File: config.mk
export PLATFORM = asap7
export DESIGN_NAME = differential_encoder_flat
export DESIGN_NICKNAME = d
export VERILOG_FILES = /design/src/rtl/differential_pkg.sv /design/src/rtl/differential_encoder_if.sv /design/src/rtl/differential_encoder.sv /design/src/flat_wrapper.sv
export SDC_FILE = /design/constraint.sdc
export NUM_CORES = 1
export LEC_CHECK = 0
export BUFFER_PORTS_ARGS = -buffer_cell BUFx2_ASAP7_75t_R
export CAP_MARGIN = 20
export CORE_MARGIN = 1
export CORE_UTILIZATION = 51
export CORNER = WC
export DETAILED_ROUTE_END_ITERATION = 8
export PLACE_DENSITY_LB_ADDON = 0.2
export SLEW_MARGIN = 40
export SYNTH_ARGS = -nofsm -noshare
export SYNTH_HDL_FRONTEND = slang
export SYNTH_SLANG_ARGS = --single-unit
File: constraint.sdc
# times in ps, capacitances in fF
create_clock -name clk -period 590 [get_ports clk]
set_input_delay 0 -clock clk [delete_from_list [all_inputs] [get_ports clk]]
set_output_delay 0 -clock clk [all_outputs]
set_load 1 [all_outputs]
File: src/rtl/differential_pkg.sv
// Shared definitions for the differential dibit encoder and any matching decoder:
// FSM states, preamble symbol and quadrant/Gray helper functions.
package differential_pkg;

  typedef enum logic [1:0] {
    ST_IDLE     = 2'd0,
    ST_PREAMBLE = 2'd1,
    ST_DATA     = 2'd2
  } state_t;

  localparam logic [1:0] PREAMBLE_DIBIT = 2'b11;

  // Dibit to quadrant increment: 00->0, 01->1, 11->2, 10->3 (inverse Gray).
  function automatic logic [1:0] dibit_to_inc(input logic [1:0] dibit);
    return {dibit[1], dibit[1] ^ dibit[0]};
  endfunction

  function automatic logic [1:0] gray_encode(input logic [1:0] quad);
    return {quad[1], quad[1] ^ quad[0]};
  endfunction

  function automatic logic [1:0] next_quadrant(input logic [1:0] quad, input logic [1:0] dibit);
    return quad + dibit_to_inc(dibit);
  endfunction

endpackage

File: src/rtl/differential_encoder_if.sv
// Frame control, input dibit stream and encoded output stream of the encoder.
interface differential_encoder_if #(
  parameter int LEN_W = 16
);
  logic             start;
  logic [LEN_W-1:0] frame_len;
  logic             in_b2k;
  logic             in_b2k_plus1;
  logic             in_valid;
  logic             in_ready;
  logic             delta_k;
  logic             delta_k_plus1;
  logic             out_valid;
  logic             out_ready;
  logic             out_last;
  logic             busy;

  modport master (
    output start, frame_len, in_b2k, in_b2k_plus1, in_valid, out_ready,
    input  in_ready, delta_k, delta_k_plus1, out_valid, out_last, busy
  );

  modport slave (
    input  start, frame_len, in_b2k, in_b2k_plus1, in_valid, out_ready,
    output in_ready, delta_k, delta_k_plus1, out_valid, out_last, busy
  );
endinterface

File: src/rtl/differential_encoder.sv
// Differential QPSK dibit encoder: emits a fixed preamble of 11 dibits, then
// frame_len data dibits, each as the Gray code of the accumulated phase quadrant.
module differential_encoder
  import differential_pkg::*;
#(
  parameter int PREAMBLE_LEN = 8,
  parameter int LEN_W        = 16
) (
  input  logic                 clk,
  input  logic                 rst,
  differential_encoder_if.slave bus
);

  localparam int PRE_W = 8;

  state_t           state, state_nxt;
  logic [1:0]       q;
  logic [PRE_W-1:0] pre_cnt;
  logic [LEN_W-1:0] data_cnt;
  logic [LEN_W-1:0] len_q;
  logic             vld_p1;
  logic             last_p1;
  logic [1:0]       dibit_p1;

  logic             slot_free;
  logic             take_start;
  logic             load;
  logic             load_last;
  logic             in_ready_c;
  logic [1:0]       load_dibit;
  logic [1:0]       q_nxt;
  logic             last_pre;
  logic             last_data;

  assign slot_free = !vld_p1 || bus.out_ready;
  assign last_pre  = (pre_cnt == PRE_W'(PREAMBLE_LEN - 1));
  assign last_data = ((data_cnt + LEN_W'(1)) == len_q);
  assign q_nxt     = next_quadrant(q, load_dibit);

  always_ff @(posedge clk) begin
    if (!rst) state <= ST_IDLE;
    else      state <= state_nxt;
  end

  always_comb begin
    state_nxt  = state;
    take_start = 1'b0;
    load       = 1'b0;
    load_last  = 1'b0;
    in_ready_c = 1'b0;
    load_dibit = PREAMBLE_DIBIT;
    case (state)
      ST_IDLE: begin
        if (bus.start) begin
          take_start = 1'b1;
          state_nxt  = ST_PREAMBLE;
        end
      end
      ST_PREAMBLE: begin
        if (slot_free) begin
          load = 1'b1;
          if (last_pre) begin
            // An empty frame terminates on the final preamble symbol.
            if (len_q == '0) begin
              load_last = 1'b1;
              state_nxt = ST_IDLE;
            end else begin
              state_nxt = ST_DATA;
            end
          end
        end
      end
      ST_DATA: begin
        in_ready_c = slot_free;
        load_dibit = {bus.in_b2k, bus.in_b2k_plus1};
        if (bus.in_valid && slot_free) begin
          load = 1'b1;
          if (last_data) begin
            load_last = 1'b1;
            state_nxt = ST_IDLE;
          end
        end
      end
      default: state_nxt = ST_IDLE;
    endcase
  end

  // Phase accumulator, counters and output register (stage p1).
  always_ff @(posedge clk) begin
    if (!rst) begin
      q        <= 2'b00;
      pre_cnt  <= '0;
      data_cnt <= '0;
      len_q    <= '0;
      vld_p1   <= 1'b0;
      last_p1  <= 1'b0;
      dibit_p1 <= 2'b00;
    end else begin
      if (take_start) begin
        q        <= 2'b00;
        pre_cnt  <= '0;
        data_cnt <= '0;
        len_q    <= bus.frame_len;
      end
      if (load) begin
        q        <= q_nxt;
        dibit_p1 <= gray_encode(q_nxt);
        last_p1  <= load_last;
        vld_p1   <= 1'b1;
        if (state == ST_PREAMBLE) pre_cnt  <= pre_cnt + PRE_W'(1);
        else                      data_cnt <= data_cnt + LEN_W'(1);
      end else if (bus.out_ready) begin
        vld_p1 <= 1'b0;
      end
    end
  end

  assign bus.in_ready      = in_ready_c;
  assign bus.delta_k       = dibit_p1[1];
  assign bus.delta_k_plus1 = dibit_p1[0];
  assign bus.out_valid     = vld_p1;
  assign bus.out_last      = last_p1;
  assign bus.busy          = (state != ST_IDLE);

endmodule

File: src/flat_wrapper.sv
// flat-port wrapper written by rule: the top's interface ports become plain ports
module differential_encoder_flat import differential_pkg::*;
#(
  parameter int PREAMBLE_LEN = 8,
  parameter int LEN_W        = 16
)
  (clk, rst, bus_start, bus_frame_len, bus_in_b2k, bus_in_b2k_plus1, bus_in_valid, bus_out_ready, bus_in_ready, bus_delta_k, bus_delta_k_plus1, bus_out_valid, bus_out_last, bus_busy);
  differential_encoder_if #(.LEN_W(LEN_W)) bus_i ();
  input  logic clk;
  input  logic rst;
  input wire logic [$bits(bus_i.start)-1:0] bus_start;
  input wire logic [$bits(bus_i.frame_len)-1:0] bus_frame_len;
  input wire logic [$bits(bus_i.in_b2k)-1:0] bus_in_b2k;
  input wire logic [$bits(bus_i.in_b2k_plus1)-1:0] bus_in_b2k_plus1;
  input wire logic [$bits(bus_i.in_valid)-1:0] bus_in_valid;
  input wire logic [$bits(bus_i.out_ready)-1:0] bus_out_ready;
  output wire logic [$bits(bus_i.in_ready)-1:0] bus_in_ready;
  output wire logic [$bits(bus_i.delta_k)-1:0] bus_delta_k;
  output wire logic [$bits(bus_i.delta_k_plus1)-1:0] bus_delta_k_plus1;
  output wire logic [$bits(bus_i.out_valid)-1:0] bus_out_valid;
  output wire logic [$bits(bus_i.out_last)-1:0] bus_out_last;
  output wire logic [$bits(bus_i.busy)-1:0] bus_busy;
  assign bus_i.start = bus_start;
  assign bus_i.frame_len = bus_frame_len;
  assign bus_i.in_b2k = bus_in_b2k;
  assign bus_i.in_b2k_plus1 = bus_in_b2k_plus1;
  assign bus_i.in_valid = bus_in_valid;
  assign bus_i.out_ready = bus_out_ready;
  assign bus_in_ready = bus_i.in_ready;
  assign bus_delta_k = bus_i.delta_k;
  assign bus_delta_k_plus1 = bus_i.delta_k_plus1;
  assign bus_out_valid = bus_i.out_valid;
  assign bus_out_last = bus_i.out_last;
  assign bus_busy = bus_i.busy;
  differential_encoder #(.PREAMBLE_LEN(PREAMBLE_LEN), .LEN_W(LEN_W)) u_core (.clk(clk), .rst(rst), .bus(bus_i));
endmodule
==> results of run 1 <==
## path summary, 6_finish.rpt
| path | cells after the start | startpoint | slack [ps] | end |
|---|---|---|---|---|
| setup reg to reg | 6 | u_core.data_cnt[1] | 51 | u_core.bus.out_last |
| hold reg to reg | 3 | u_core.dibit_p1[0] | 101 | u_core.dibit_p1[0] |
| hold / removal | 4 | bus_frame_len[6] | 5 | u_core.len_q[6] |
| setup / recovery | 6 | u_core.data_cnt[1] | 51 | u_core.bus.out_last |
## metal layers
metal	up-vias	share of wire [%]	global-route usage (%)
M3	125	52	16.1
M1	1337	-	-
M2	1771	40	16.4
M6	0	0	0
M7	-	0	0
M4	23	5.4	1.71
M5	0	3.0	1.96
## through the flow
| stage | power, uW | instance area (sq um) | setup WS, ps | util, % |
|---|---|---|---|---|
| final | 148 | 50.6 | 50.6 | 59.0 |
| after global routing | 153 | 50.6 | 26.2 | 59.0 |
| after CTS | 149 | 50.5 | 52.2 | 58.9 |
| after detailed placement | 115 | 46.9 | 63.9 | 54.7 |
| after global placement | 115 | 46.6 | 69.9 | 54.3 |
| after floorplan | 112 | 45.2 | 124 | - |
## logic make-up (layout without fill, tap and decap cells)
kind of cell              count (synthesis)  in the layout
buffers and inverters                    72            120
AOI/OAI and AO/OA                        90             90
DFF                                      48             48
and+or+nand+nor                         133            133
xor gates and xnor gates                 23             23
## worst reg2reg max path, stage by stage (launching register included)
cell      delay, ps
DFFHQNx1        128
OR3x1           104
NOR3x2           85
OA211x2          87
AOI211x1         22
AND4x2           60
OA21x2           37
## area by class of cell
class                           count  area [sq um]
Multi-Input combinational cell    246          26.6
Clock inverter                      2         0.146
Sequential cell                    48          14.0
Fill cell                         453          35.2
Clock buffer                        5         0.365
Tap cell                           68          1.98
Inverter                           33          1.46
Timing Repair Buffer               80          6.02
## repair_timing
item                      in CTS  in global routing
hold buffers                  43                  1
hold endpoints to repair      23                  1
setup buffers                  0                  0
## power by group through the flow
stage	registers, uW	logic [uW]	clock network, uW
global placement	86.6	27.9	0
detailed placement	86.7	28.5	0
CTS	83.5	32.6	33.0
finish	83.5	32.8	32.2
global route	83.9	34.4	35.0
floorplan	85.6	26.1	0
## sequential cells by signal (all words and copies together) (netlist names)
signal,count
u_core.data_cnt,16
u_core.len_q,16
u_core.pre_cnt,8
u_core.dibit_p1,2
u_core.q,2
u_core.state,2
u_core.bus.out_last,1
u_core.bus.out_valid,1
## cell usage in the layout, fill, tap and decap left out, types with 2 or more instances in the layout
master,n
XNOR2x1,4
INVx3,2
OA21x2,35
NOR3x1,3
BUFx2,82
OR4x1,8
OA31x2,2
OA211x2,23
AO21x1,9
AND3x1,19
BUFx6f,2
OR2x2,7
AND5x1,5
AND2x2,10
AOI21x1,11
OAI21x1,6
XOR2x2,5
DFFHQNx1,48
AND4x1,5
OR3x1,24
NAND2x1,26
INVx1,32
XNOR2x2,14
NOR2x1,18
==> flow_metrics.tcl, run 1 <==
set metrics [dict create \
    outcome "finished clean" \
    period_needed_ps 539 \
    dpl.hpwl_um 586 \
    grt_usage_pct 7.49 \
    synthTopCellsByArea "DFFHQNx1 (31%), OA21x2 (7.9%), OA211x2 (5.9%)" \
    synthCells 366 \
    syn_area_sq_um 45.2 \
    maxCapViolations 0 \
    grt_pass1_vias 3071 \
    worst_slew_pin_slew_ps 178 \
    grt_overflow_total 0 \
    routed_wl_um 794 \
    grt_pass1_wl_um 1340 \
    synth_top_cell_by_area "DFFHQNx1" \
    worstPathCellList "OR3x1, NOR3x2, OA211x2, AOI211x1, AND4x2, OA21x2" \
    ys_ff_latch 48 \
    synthesis.nets 389 \
    vdd_drop_max_v 0.000959 \
    p_leak_uw 0.613 \
    hold_violations 0 \
    cellPowerDensity_nw_per_um2 2930 \
    stdcell_count 482 \
    root_buffer "BUFx2" \
    diodes 0 \
    die_h_um 11.4 \
    grt_max_degree 23 \
    setup_violations 0 \
    die-area_sq_um 130 \
    dpl.cell_count 431 \
    min_path_type "primary input to flop" \
    yosysTopAreaCellShare_pct 30.9 \
    drv_slew 0 \
    drt-initial-drc-count 49 \
    route.detailed.drc 0 \
    whs_ps 5.38 \
    synth_comb_area_leader "simple AND/OR/NAND/NOR gates" \
    rsz0062_at_grt "no" \
    io_buffers 28 \
    seqPwrFrac_pct 56.2 \
    drive_above_1_share_pct 45.9 \
    cts_buffers 5 \
    rows 34 \
    cts_buffer_depth 2 \
    fp.dieW_um 11.4 \
    routed-via-count 3256 \
    max_stage_delay_ps 128 \
    clockPowerShare_pct 21.7 \
    period_share_pct 91.4 \
    wl_m2_um 315 \
    swShare_pct 27.8 \
    cp_num_buf_inv 0 \
    cts_tree "built" \
    pin_count 29 \
    core_sq_um 85.8 \
    synth_xor_area_share_pct 8.28 \
    ys_warn_count 1 \
    synthTopCellsByCount "DFFHQNx1 (48), OA21x2 (35), BUFx2 (32), INVx1 (32), NAND2x1 (26)" \
    clock_skew_ps 9.80 \
    clk_latency_ps 84 \
    synth-simple-area-share_pct 28.4 \
    netlist-cell-type-count 38 \
    nets 437 \
    clk_pin_slew_ps 68 \
    wl_m3_um 411 \
    ys.flop_type "DFFHQNx1" \
    worst_path_max_delay_cell "DFFHQNx1" \
    startpoint_type "flop" \
    syn_area_per_cell_sq_um 0.124 \
    p_comb_share_pct 22.1 \
    crit_fanout 14 \
    wire_per_inst_um 1.65 \
    p_sw_uw 41.3 \
    cts_htree_levels 2 \
    synthAdderAreaFrac_pct 0 \
    setup_tns_ps 0 \
    seq_area_frac_synth_pct 30.9 \
    arrival_ps 606 \
    synth_most_common_cell "DFFHQNx1" \
    max_freq_mhz 1850 \
    area_delta_synth_final_pct 11.9 \
    async_reset_ff_share_pct 0 \
    p_int_uw 107 \
    m4_length_um 43 \
    cts.repair.resized 0 \
    gp_congestion 0.553 \
    viasPerCell 6.76 \
    cts.sinks 48 \
    path_class "flop to flop" \
    dr.pass1.iters 2 \
    cp_top_family "simple AND/OR/NAND/NOR gates" \
    start_util_pct 52.8 \
    postRouteAntennaNets 0 \
    worstPathRequired_ps 656 \
    relSlewSlack_pct 44.4 \
    synth_compound_area_share_pct 22.2 \
    cp-end-kind "flop" \
]
No activity file was read; power rests on OpenSTA's default activity.
==> run 2, diff against run 1 <==
--- a/config.mk
+++ b/config.mk
@@ -5,6 +5,7 @@
 export SDC_FILE = /design/constraint.sdc
 export NUM_CORES = 1
 export LEC_CHECK = 0
+export ABC_AREA = 1
 export BUFFER_PORTS_ARGS = -buffer_cell BUFx2_ASAP7_75t_R
 export CAP_MARGIN = 20
 export CORE_MARGIN = 1
==> run 2 against run 1 <==
Largest power group unchanged; first-iteration DRC count is 29% higher; clock power up 12%; final cell count up 9.3%; combinational power up 97%; total power up 29%; critical path depth increased by 4; synthesized area down 0.13%; sequential share of layout area decreased by 1.6 points; global-route usage is 0.95 points higher; die area down 0.11%; critical path type unchanged; design area grew 6.1%.
==> flow_metrics.tcl, run 2 <==
set metrics [dict create \
    reg2reg_depth 10 \
    worstSetupStartpoint "u_core.data_cnt[8]" \
    netlist-cell-type-count 29 \
    rows 34 \
    outcome "finished clean" \
    p_sw_uw 63.6 \
    nFillCells 462 \
    cts_buffer_depth 2 \
    fp.dieW_um 11.4 \
    dpl.hpwl_um 670 \
    grt_max_degree 24 \
    hold_path_depth 4 \
    min_path_type "primary input to flop" \
    die_h_um 11.4 \
    cts_buffers 5 \
    worst_slew_pin_slew_ps 162 \
    path_class "flop to flop" \
    cts.repair.resized 0 \
    worstPathRequired_ps 660 \
    r2r_start "u_core.data_cnt[8]" \
    gp_congestion 0.536 \
    wl_m3_um 425 \
    fin_area_sq_um 53.7 \
    postPlaceCellArea_sq_um 48.6 \
    clock_skew_ps 12.5 \
    syn_area_sq_um 45.2 \
    synthesis.nets 398 \
    die-area_sq_um 130 \
    r2r-end "u_core.state[1]" \
    drv_slew 0 \
    drive_above_1_share_pct 41.2 \
    cp_num_cells 10 \
    max_freq_mhz 1910 \
    pin_count 29 \
    cts_tree "built" \
    max_stage_delay_ps 124 \
    grt_usage_pct 8.44 \
    cp-end-kind "flop" \
    synthTopCellsByArea "DFFHQNx1 (31%), OA21x2 (7.9%), AOI21x1 (7.0%)" \
    async_reset_ff_share_pct 0 \
    clk_pin_slew_ps 73 \
    top_layer "M5" \
    worst_path_max_delay_cell "DFFHQNx1" \
    yosysTopAreaCellShare_pct 31.0 \
    ys.flop_type "DFFHQNx1" \
    p_leak_uw 0.663 \
    arrival_ps 594 \
    final_util_pct 62.6 \
    syn_area_per_cell_sq_um 0.120 \
    setup_tns_ps 0 \
    route.detailed.drc 0 \
    clk_latency_ps 90 \
    ys_ff_latch 48 \
    area_delta_synth_final_pct 18.8 \
    nets 481 \
    wire_per_inst_um 1.66 \
    grt_pass1_wl_um 1460 \
    p_comb_share_pct 33.6 \
    synth_most_common_cell "INVx1" \
    postRouteAntennaNets 0 \
    p_int_uw 128 \
    rsz0062_at_grt "no" \
    routed_wl_um 874 \
    ff_latch_area_sq_um 14.0 \
    io_buffers 28 \
    start_util_pct 52.7 \
    cts_htree_levels 2 \
    cp_top_family "simple AND/OR/NAND/NOR gates" \
    whs_ps 7.22 \
    ys_warn_count 1 \
    drt-initial-drc-count 63 \
    synthCells 375 \
    period_share_pct 88.8 \
    wl_m2_um 354 \
    swShare_pct 33.1 \
    viasPerCell 6.34 \
    final_common_cell "BUFx2" \
    cp_num_buf_inv 0 \
    maxCapViolations 0 \
    synth_top_cell_by_area "DFFHQNx1" \
    synthTopCellsByCount "INVx1 (58), DFFHQNx1 (48), OA21x2 (35)" \
    grt_pass1_vias 3206 \
    core_sq_um 85.8 \
    crit_fanout 6 \
    dr.pass1.iters 2 \
    diodes 0 \
    cts.sinks 48 \
    startpoint_type "flop" \
    clockPowerShare_pct 18.8 \
    routed-via-count 3339 \
    worstPathCellList "NOR2x1, NAND2x2, NOR3x2, NAND2x2, XOR2x1, XOR2x1, NOR2x1, NAND2x1, OAI21x1, AOI21x1" \
    seq_area_frac_synth_pct 31.0 \
    seqPwrFrac_pct 47.6 \
    cellPowerDensity_nw_per_um2 3580 \
    root_buffer "BUFx2" \
    final_cell_mix "BUFx2 (94), INVx1 (57), DFFHQNx1 (48), OA21x2 (35), NOR2x1 (34)" \
    grt_overflow_total 0 \
    vdd_drop_max_v 0.00130 \
    hold_violations 0 \
    multi_input_area_sq_um 27.3 \
    setup_violations 0 \
    period_needed_ps 524 \
    crit_path_end "u_core.state[1]" \
    relSlewSlack_pct 49.4 \
    timing.final.ws_setup_ps 66.1 \
    m4_length_um 76 \
    top_regs "u_core.data_cnt x16, u_core.len_q x16, u_core.pre_cnt x8" \
    rrSetupSlack_ps 66 \
    pre_cts_slack_ps 78.2 \
]
==> run 2: cell count changes after synthesis, sizes merged, moves of 15 or more <==
cell and change:
AND2 +15, AOI21 +16, BUF -23, INV +27, NOR2 +17, OA211 -19
OR3 -21, XNOR2 -17
==> run 2: kinds of logic (layout without fill, tap and decap cells) <==
logic type | Yosys count | count (layout) | synth area share (%)
AO/OA/AOI/OAI | 106 | 106 | 25.5
AND/OR/NAND/NOR | 130 | 130 | 29.5
flip-flops | 48 | 48 | 31.0
buffers and inverters | 76 | 160 | 8.68
XOR/XNOR | 15 | 15 | 5.42
==> run 2: how the worst min path moves through the flow <==
stage | startpoint | end | slack (ps)
2_1_floorplan | bus_frame_len[10] | u_core.len_q[10] | 17
3_3_place_gp | bus_frame_len[13] | u_core.len_q[13] | 42
3_5_place_dp | bus_frame_len[0] | u_core.len_q[0] | 43
4_1_cts | rst | u_core.pre_cnt[4] | 2
5_1_grt | bus_frame_len[3] | u_core.len_q[3] | 2
6_report | bus_in_valid | u_core.data_cnt[14] | 7
==> run 2: final cells by class <==
class                           count  area share, %
Multi-Input combinational cell    251           50.8
Timing Repair Buffer               92           12.9
Tap cell                           68           3.69
Clock buffer                        5          0.679
Inverter                           60           5.02
Sequential cell                    48           26.1
Clock inverter                      3          0.869
==> run 2: routing by layer <==
layer | vias up | global-route usage (%)
M6 | 0 | 0
M7 | - | 0
M3 | 141 | 17.1
M1 | 1389 | -
M5 | 0 | 1.74
M2 | 1793 | 19.7
M4 | 16 | 2.40
==> run 2: power by group through the flow <==
stage / Combinational, uW / Clock, uW / Sequential (uW)
floorplan: 48.4 / 0 / 93.5
global placement: 56.4 / 0 / 94.6
detailed placement: 57.0 / 0 / 94.7
CTS: 64.3 / 36.8 / 91.5
global route: 68.0 / 39.0 / 92.1
finish: 64.5 / 36.1 / 91.6
==> run 2: per-stage QoR <==
step,cells,total power [uW]
after detailed placement,460,152
final,527,192
after CTS,526,193
after floorplan,375,142
after global routing,527,199
after global placement,458,151
==> run 2: repair_timing <==
action,CTS,global route
hold buffers,58,1
setup buffers,0,0
endpoints found under the hold margin,41,2
==> run 2: worst min-delay path, delay by kind of cell <==
| family | cells | cell delay, ps |
|---|---|---|
| compound gates | 1 | 39 |
| buf+inv | 2 | 62 |
| simple gates | 1 | 27 |
